## src/rtl/cmp_unit.sv

```systemverilog
// Pipelined RISC-V style comparator: evaluates a funct3 compare on accept and carries
// the one-bit outcome through STAGES registers under valid/ready flow control.
module cmp_unit #(
  parameter int unsigned WIDTH  = 32,
  parameter int unsigned STAGES = 1
) (
  input  logic             clk,
  input  logic             rst,
  input  logic             in_valid,
  output logic             in_ready,
  input  logic [2:0]       op,
  input  logic [WIDTH-1:0] a,
  input  logic [WIDTH-1:0] b,
  input  logic             flush,
  output logic             out_valid,
  input  logic             out_ready,
  output logic [WIDTH-1:0] result,
  output logic             taken
);

  logic [STAGES-1:0] vld;
  logic [STAGES-1:0] bit_q;
  logic              advance;
  logic              accept;
  logic              cmp;

  assign advance  = !out_valid || out_ready;
  assign in_ready = advance && !flush;
  assign accept   = in_valid && in_ready;

  // funct3 decode; 010/011 alias the signed/unsigned less-than forms
  always_comb begin
    cmp = 1'b0;
    case (op)
      3'b000:         cmp = (a == b);
      3'b001:         cmp = (a != b);
      3'b100, 3'b010: cmp = ($signed(a) <  $signed(b));
      3'b101:         cmp = ($signed(a) >= $signed(b));
      3'b110, 3'b011: cmp = (a <  b);
      3'b111:         cmp = (a >= b);
      default:        cmp = 1'b0;
    endcase
  end

  // Outcome bits are only ever set alongside a valid bit, so idle stages read as zero
  always_ff @(posedge clk) begin
    if (rst) begin
      vld   <= '0;
      bit_q <= '0;
    end else if (flush) begin
      vld   <= '0;
      bit_q <= '0;
    end else if (advance) begin
      vld   <= STAGES'({vld, accept});
      bit_q <= STAGES'({bit_q, accept & cmp});
    end
  end

  assign out_valid = vld[STAGES-1];
  assign taken     = bit_q[STAGES-1];
  assign result    = WIDTH'(bit_q[STAGES-1]);

endmodule

```

## config.mk

```make
export PLATFORM = ihp-sg13g2
export DESIGN_NAME = cmp_unit
export DESIGN_NICKNAME = d
export VERILOG_FILES = /design/src/rtl/cmp_unit.sv
export SDC_FILE = /design/constraint.sdc
export NUM_CORES = 1
export LEC_CHECK = 0
export BUFFER_PORTS_ARGS = -buffer_cell sg13g2_buf_4
export CORE_ASPECT_RATIO = 1.1
export CORE_UTILIZATION = 30
export DETAILED_ROUTE_END_ITERATION = 6
export PLACE_DENSITY = 0.55
export SYNTH_ARGS = -nofsm -noshare
export SYNTH_HDL_FRONTEND = slang
export SYNTH_SLANG_ARGS = --single-unit
```

## constraint.sdc

```tcl
create_clock -name clk -period 5 [get_ports clk]
set_clock_uncertainty 0.2 [all_clocks]
set_input_delay 0.5 -clock clk [delete_from_list [all_inputs] [get_ports clk]]
set_output_delay 0.5 -clock clk [all_outputs]
set_load 0.1 [all_outputs]
```

==> results of run 1 <==
==> placed cells by master (no fill, tap or decap), types with 5 or more instances in the layout <==
| cell type | synthesis | routed |
|---|---|---|
| buf_4 | 0 | 78 |
| nand2b_1 | 32 | 32 |
| tielo | 1 | 31 |
| nor2b_1 | 26 | 26 |
| inv_1 | 24 | 24 |
| o21ai_1 | 19 | 19 |
| nand2_1 | 18 | 18 |
| a21oi_1 | 16 | 16 |
| xnor2_1 | 15 | 15 |
| nand4_1 | 13 | 13 |
| nor2_1 | 12 | 12 |
| nand3_1 | 10 | 10 |
| a221oi_1 | 8 | 8 |
| a21o_1 | 8 | 8 |
| xor2_1 | 7 | 7 |
| nor4_1 | 6 | 6 |
| a22oi_1 | 6 | 6 |
| nand3b_1 | 5 | 5 |
| nor3_1 | 5 | 5 |
==> area by class of cell <==
| type | instances | area (sq um) | area share [%] |
|---|---|---|---|
| multi-input combinational | 227 | 2340 | 59.4 |
| timing repair buffer | 75 | 1090 | 27.6 |
| clock buffer | 3 | 43.5 | 1.10 |
| tie | 33 | 240 | 6.08 |
| inverter | 24 | 131 | 3.31 |
| sequential | 2 | 98.0 | 2.49 |
==> flip-flops by register name (all words and copies together) (netlist names) <==
register,flops
out_valid,1
taken,1
==> where the power goes <==
group / internal [mW] / switching (mW)
Sequential: 0.0227 / 0.000332
Clock: 0.0217 / 0.00595
Combinational: 0.0579 / 0.0957
==> routing by layer <==
metal   routed length (um)  track usage (%)
Metal5                   0                0
Metal4                  36                0
Metal3                3380             9.58
Metal2                4180             14.5
==> how the worst min path moves through the flow <==
stage	startpoint	end	slack, ns
2_1_floorplan	in_valid	out_valid	0.41
3_3_place_gp	taken	taken	0.18
3_5_place_dp	taken	taken	0.17
4_1_cts	taken	taken	0.18
5_1_grt	taken	taken	0.20
6_report	taken	taken	0.17
==> metrics by stage <==
stage               instances  setup WS [ns]  area (sq um)  hold slack [ns]  utilization (%)
finish                    364           2.92          3940            0.171             43.7
global route              364           2.75          3940            0.203             43.7
CTS                       364           2.94          3940            0.180             43.7
detailed placement        361           2.79          3900            0.170             43.3
global placement          361           2.80          3900            0.177             43.3
floorplan                 318           3.05          3040            0.415                -
==> cells by family (layout without fill, tap and decap cells) <==
kind of cell,after synthesis,after routing,synth area share [%]
other cells,2,33,0.516
flops,2,2,3.48
buf+inv,56,102,12.9
compound gates,58,58,21.8
xor+xnor,22,22,11.3
simple gates,147,147,49.9
==> worst max-delay path: cells and delay by family <==
| family | cells | cell delay, ns |
|---|---|---|
| compound gates | 1 | 0.08 |
| xor+xnor | 1 | 0.10 |
| buf+inv | 1 | 0.07 |
| simple gates | 7 | 1.14 |
==> flow_summary_export.csv, run 1 <==
group,metric,value,unit
outcome,status,"complete, no violations",
floorplan,core_region_area,9010,sq um
yosys,syn-cell-area,2820,sq um
timing,tightest_slew,0.314,ns
worst_hold_path,hp-class,"reg -> reg",
worst_setup_path,rr_endpoint,"taken",
finish,fillCellCount,588,
worst_setup_path,critPathCapture,"taken",
detailed_routing,dr_total_vias,1939,
global_routing,grt_use_total,5.86,%
detailed_routing,ant_nets,0,
detailed_routing,first_pass_iters,4,
yosys,yosysWarningCount,1,
worst_setup_path,end_kind,"register",
power,powerDensity,51.9,nW/um^2
yosys,syn_area_per_cell,9.81,sq um
detailed_routing,drt-total-wl,7600,um
worst_setup_path,ff2ff_path_depth,6,
clocking,cts_resized,0,
worst_setup_path,reg2reg_from,"out_valid",
finish,drive_gt1_share,23.4,%
power,p_leak,340,nW
timing,slew_violations,0,
worst_setup_path,criticalPathCategory,"in -> reg",
worst_setup_path,max_stage_delay,0.22,ns
global_routing,grt_remaining_overflow,0,
global_routing,grt_pass1_vias,2050,
clocking,postCtsSetupBuffers,0,
yosys,synth_top_area_share,10.3,%
worst_setup_path,worst-endpoint-required,4.82,ns
clocking,ctsLongestPathBuffers,2,
worst_setup_path,arrival,1.89,ns
worst_setup_path,worst_setup_path_start_kind,"input pin",
floorplan,die-area,17400,sq um
yosys,yosysUniqueCellTypes,29,
timing,tns,0,ns
yosys,synth_flop_cell,"dfrbpq_1",
worst_setup_path,cp_slowest_cell,"nand4_1",
floorplan,fp.dieH,137,um
clocking,clock_latency,0.15,ns
job,cap_violations,0,
clocking,clock_sinks,2,
global_routing,grt_antenna_before_repair,0,
timing,fin_crit_sh,41.5,%
power,power.total,0.205,mW
timing,min_period,2.08,ns
worst_setup_path,crit_fanout,4,
floorplan,die_w,127,um
detailed_routing,wl_per_cell,20.9,um
timing,finalSetupViolations,0,
detailed_routing,viasPerCell,5.33,
yosys,synth-seq-area-share,3.48,%
clocking,cts_tree,"built",
detailed_routing,drcViolationCount,0,
worst_setup_path,rrSetupSlack,3.89,ns
place,dp_hpwl,6940,um
floorplan,rows,26,
global_routing,grt_max_degree,8,
global_routing,grt_pass1_wl,11800,um
power,peakVddDrop,0.000547,V
clocking,ctsHoldBuffers,0,
yosys,yosysTopAreaCell,"nand2b_1",
worst_setup_path,path_cells,"buf_4, xnor2_1, nand4_1, nor4_2, nand4_1, nor4_1, nor3_1, and3_1, o21ai_1, nand4_1",
clocking,clkTransAtPathRegs,0.02,ns
floorplan,tap_cells,0,
timing,max_freq,0.482,GHz
floorplan,start_util,31.3,%
timing,relSlewSlack,87.5,%
finish,fin_nets,438,
yosys,ys_top_cells_by_area,"nand2b_1 10%, nor2b_1 8.4%, buf_1 8.2%",
place,io_buffers,75,
timing,final_hold_viol_count,0,
place,routabilityCongestion,0.536,
clocking,numCtsBuffers,3,
clocking,h-tree-depth,1,
clocking,root_buffer,"buf_4",
timing,rsz0062_at_grt,"no",
finish,areaGrowthSynthToFinish,39.9,%
worst_setup_path,startpoint,"b[22]",
timing,drv_fanout,0,
yosys,ys_ff_latch,2,
finish,antennaDiodeCount,0,
yosys,netlist_instances,287,
floorplan,ios,107,
yosys,synthTopCellsByCount,"32 x buf_1, 32 x nand2b_1, 26 x nor2b_1",
worst_setup_path,cp_common_cell,"nand4_1",
detailed_routing,drt_iter0_drc,64,
worst_hold_path,worstHoldPathCells,2,
No activity file was read; power rests on OpenSTA's default activity.
==> inputs of run 2 (changes only) <==
Settings changed: PLACE_DENSITY 0.55 to 0.57.
Clock period 5 ns to 1.8 ns, I/O delays scaled along.
==> flow_summary_export.csv, run 2 (synthesized netlist as in run 1, its figures left out) <==
group,metric,value,unit
clocking,numCtsBuffers,3,
worst_setup_path,ff2ff_path_depth,7,
place,dp_hpwl,6920,um
finish,drive_gt1_share,23.3,%
power,pwr-share-clk,13.3,%
clocking,h-tree-depth,1,
worst_setup_path,reg2reg_from,"out_valid",
power,sw_frac_of_total,49.5,%
power,p_leak,323,nW
floorplan,die-area,17400,sq um
worst_setup_path,worst-endpoint-required,1.62,ns
detailed_routing,viasPerCell,5.05,
floorplan,ios,107,
place,post-place-ws,-0.0610,ns
global_routing,grt_pass1_wl,11600,um
worst_setup_path,rr_endpoint,"taken",
place,routabilityCongestion,0.523,
worst_setup_path,criticalPathCategory,"in -> reg",
power,switchingPower,0.286,mW
finish,areaGrowthSynthToFinish,47.9,%
global_routing,grt_pass1_vias,2090,
detailed_routing,drt_iter0_drc,76,
clocking,clkTransAtPathRegs,0.02,ns
detailed_routing,drt-total-wl,7540,um
timing,slew_violations,0,
finish,final_cell_mix,"78 x buf_4, 32 x nand2b_1, 31 x tielo, 26 x nor2b_1, 24 x inv_1",
job,cap_violations,0,
timing,drv_fanout,0,
power,peakVddDrop,0.00154,V
worst_setup_path,critPathCapture,"taken",
timing,fin_crit_sh,91.8,%
power,power_frac_comb,75.7,%
worst_setup_path,crit_fanout,3,
timing,tns,0,ns
worst_hold_path,hp-class,"in -> reg",
global_routing,grt_remaining_overflow,0,
timing,relSlewSlack,91.3,%
clocking,clock_sinks,2,
floorplan,die_w,127,um
floorplan,core_region_area,9010,sq um
global_routing,grt_max_degree,8,
worst_setup_path,rrSetupSlack,0.69,ns
timing,finalWorstSetupSlack,0.148,ns
worst_setup_path,end_kind,"register",
floorplan,start_util,31.3,%
global_routing,grt_use_total,5.72,%
clocking,root_buffer,"buf_4",
finish,fin_nets,464,
timing,tightest_slew,0.218,ns
worst_setup_path,startpoint,"b[16]",
detailed_routing,ant_nets,0,
clocking,clock_latency,0.15,ns
power,powerDensity,139,nW/um^2
timing,final_hold_viol_count,0,
finish,final_common_cell,"buf_4",
detailed_routing,dr_total_vias,1971,
floorplan,fp.dieH,137,um
power,p_int,0.292,mW
global_routing,grt_antenna_before_repair,0,
worst_setup_path,worst_setup_path_start_kind,"input pin",
outcome,status,"complete, no violations",
place,io_buffers,75,
clocking,ctsLongestPathBuffers,2,
finish,antennaDiodeCount,0,
clocking,ctsHoldBuffers,0,
clocking,cts_tree,"built",
finish,fillCellCount,603,
power,p_seq_share,11.0,%
worst_setup_path,arrival,1.47,ns
timing,min_period,1.65,ns
floorplan,tap_cells,0,
timing,max_freq,0.605,GHz
detailed_routing,wl_per_cell,19.3,um
timing,finalSetupViolations,0,
detailed_routing,drcViolationCount,0,
detailed_routing,first_pass_iters,4,
floorplan,rows,26,
==> run 2: worst min path at each step <==
stage | start | to | slack [ns] | depth (start not counted)
global placement | taken | taken | 0.16 | 2
floorplan | in_valid | out_valid | 0.09 | 2
finish | in_valid | out_valid | 0.009 | 3
detailed placement | taken | taken | 0.16 | 2
CTS | in_valid | out_valid | 0.01 | 3
global route | in_valid | out_valid | 0.02 | 3
==> run 2: metal layers <==
layer	track usage [%]	wire length [um]	vias to the layer above	share of wire, %
Metal1	-	-	1135	-
Metal2	14.7	4390	824	58
Metal3	8.91	3130	12	41
Metal4	0	26	0	0.34
Metal5	0	0	-	0
==> run 2: critical path: stages <==
cell,delay [ns]
buf_4,0.07
xnor2_1,0.09
nand4_1,0.18
nor4_2,0.20
nand4_1,0.14
buf_2,0.12
nor4_2,0.16
nor3_2,0.08
and3_1,0.09
o21ai_1,0.08
nand4_1,0.08
==> run 2: what timing repair did <==
item / 4_1_cts / 5_1_grt
setup buffers: 0 / 1
setup endpoints to repair: 0 / 1
gates resized for setup: 0 / 3
==> run 2: metrics by stage <==
stage / instances / utilization, % / power (mW) / hold WS, ns / area, sq um
6_report: 390 / 46.2 / 0.579 / 0.00905 / 4160
4_1_cts: 389 / 45.8 / 0.577 / 0.0108 / 4130
2_1_floorplan: 318 / - / 0.359 / 0.0946 / 3040
3_5_place_dp: 386 / 45.3 / 0.498 / 0.163 / 4080
5_1_grt: 390 / 46.2 / 0.621 / 0.0199 / 4160
3_3_place_gp: 386 / 45.3 / 0.496 / 0.162 / 4080
==> run 2: layout make-up <==
cell class / instances / area (sq um) / share of cell area [%]
inverters: 24 / 131 / 3.14
flip-flops and latches: 2 / 98.0 / 2.35
tie cells: 33 / 240 / 5.75
repair buffers: 101 / 1280 / 30.8
clock buffers: 3 / 43.5 / 1.05
multi-input cells: 227 / 2370 / 56.9
==> run 2: power groups by stage <==
| stage | logic (mW) | registers, mW | clock network [mW] |
|---|---|---|---|
| final | 0.438 | 0.0638 | 0.0771 |
| after global routing | 0.471 | 0.0641 | 0.0852 |
| after CTS | 0.435 | 0.0639 | 0.0783 |
| after detailed placement | 0.434 | 0.0643 | 0 |
| after global placement | 0.432 | 0.0642 | 0 |
| after floorplan | 0.287 | 0.0712 | 0 |
==> inputs of run 3 (changes only) <==
Settings changed: HOLD_SLACK_MARGIN set to 0.15.
==> flow_summary_export.csv, run 3 (synthesized netlist as in run 1, its figures left out) <==
group,metric,value,unit
detailed_routing,ant_nets,0,
finish,drive_gt1_share,23.0,%
detailed_routing,viasPerCell,4.99,
floorplan,rows,26,
floorplan,die_w,127,um
clocking,root_buffer,"buf_4",
worst_setup_path,max_stage_delay,0.20,ns
detailed_routing,drcViolationCount,0,
clocking,ctsLongestPathBuffers,2,
job,cap_violations,0,
timing,min_period,1.65,ns
global_routing,grt_use_total,5.77,%
finish,antennaDiodeCount,0,
finish,fin_nets,470,
place,io_buffers,75,
timing,slew_violations,0,
floorplan,tap_cells,0,
finish,final_cells,396,
detailed_routing,first_pass_iters,4,
detailed_routing,dr_total_vias,1977,
clocking,clock_sinks,2,
power,powerDensity,138,nW/um^2
detailed_routing,drt_iter0_drc,82,
global_routing,grt_antenna_before_repair,0,
timing,finalSetupViolations,0,
worst_setup_path,end_kind,"register",
worst_setup_path,worst_setup_path_start_kind,"input pin",
global_routing,grt_pass1_wl,11700,um
power,peakVddDrop,0.00154,V
clocking,cts_tree,"built",
detailed_routing,drt-total-wl,7590,um
clocking,h-tree-depth,1,
worst_setup_path,crit_fanout,3,
timing,drv_fanout,0,
place,dp.cells,386,
timing,relSlewSlack,91.3,%
worst_setup_path,worst-endpoint-required,1.62,ns
worst_setup_path,path_cells,"buf_4, xnor2_1, nand4_1, nor4_2, nand4_1, buf_2, nor4_2, nor3_2, and3_1, o21ai_1, nand4_1",
floorplan,core_region_area,9010,sq um
global_routing,grt_pass1_vias,2119,
floorplan,die-area,17400,sq um
worst_hold_path,hp-class,"reg -> reg",
clocking,clkTransAtPathRegs,0.02,ns
place,routabilityCongestion,0.523,
outcome,status,"complete, no violations",
place,dp_hpwl,6920,um
global_routing,grt_max_degree,8,
floorplan,start_util,31.3,%
floorplan,ios,107,
floorplan,fp.dieH,137,um
worst_setup_path,cp_slowest_cell,"nor4_2",
clocking,numCtsBuffers,3,
detailed_routing,wl_per_cell,19.2,um
timing,hold_ws,0.165,ns
timing,tns,0,ns
finish,final_common_cell,"buf_4",
timing,tightest_slew,0.218,ns
worst_setup_path,cp_common_cell,"nand4_1",
timing,final_hold_viol_count,0,
clocking,clock_latency,0.15,ns
worst_setup_path,arrival,1.47,ns
timing,fin_crit_sh,91.7,%
power,p_leak,319,nW
timing,max_freq,0.606,GHz
finish,areaGrowthSynthToFinish,51.4,%
finish,final_cell_mix,"78 x buf_4, 32 x nand2b_1, 31 x tielo, 26 x nor2b_1, 24 x inv_1",
global_routing,grt_remaining_overflow,0,
worst_setup_path,criticalPathCategory,"in -> reg",
## run 3: critical path, delay by kind of cell
kind | cells | cell delay [ns]
AOI/OAI and AO/OA | 1 | 0.08
and+or+nand+nor | 7 | 0.93
xor gates and xnor gates | 1 | 0.09
buffers and inverters | 2 | 0.19
## run 3: per-stage QoR
| step | setup WS (ns) | instance area (sq um) | power, mW | util, % |
|---|---|---|---|---|
| floorplan | 0.169 | 3040 | 0.359 | - |
| global placement | -0.0332 | 4080 | 0.496 | 45.3 |
| detailed placement | -0.0610 | 4080 | 0.498 | 45.3 |
| CTS | 0.0927 | 4220 | 0.585 | 46.9 |
| global route | -0.0312 | 4260 | 0.629 | 47.3 |
| finish | 0.149 | 4260 | 0.587 | 47.3 |
## run 3: cell type report
cell class	count	area, sq um
Multi-Input combinational cell	227	2370
Timing Repair Buffer	107	1380
Clock buffer	3	43.5
Fill cell	597	4750
Tie cell	33	240
Inverter	24	131
Sequential cell	2	98.0
## run 3: metal layers
metal | track usage, % | wire (um) | up-vias
Metal5 | 0 | 0 | -
Metal4 | 0 | 17 | 0
Metal3 | 8.97 | 3130 | 8
Metal2 | 14.8 | 4450 | 823
Metal1 | - | - | 1146
## run 3: timing repair
item,in CTS,in global routing
endpoints found under the setup margin,0,1
hold buffers,6,0
resized for setup,0,3
setup buffers,0,1
endpoints found under the hold margin,2,0
## run 3: final timing paths
check                           startpoint        end  slack (ns)  cells after the start
worst min register to register       taken      taken        0.16                      2
worst max-delay path                 b[16]      taken        0.15                     11
worst max register to register   out_valid  out_valid        0.29                      5
worst min-delay path                 taken      taken        0.16                      2
## run 3: where the power goes
part / switching (mW) / total [mW] / internal, mW
Clock: 0.0166 / 0.0771 / 0.0602
Combinational: 0.270 / 0.446 / 0.176
Sequential: 0.000867 / 0.0638 / 0.0629
Total: 0.288 / 0.587 / 0.299
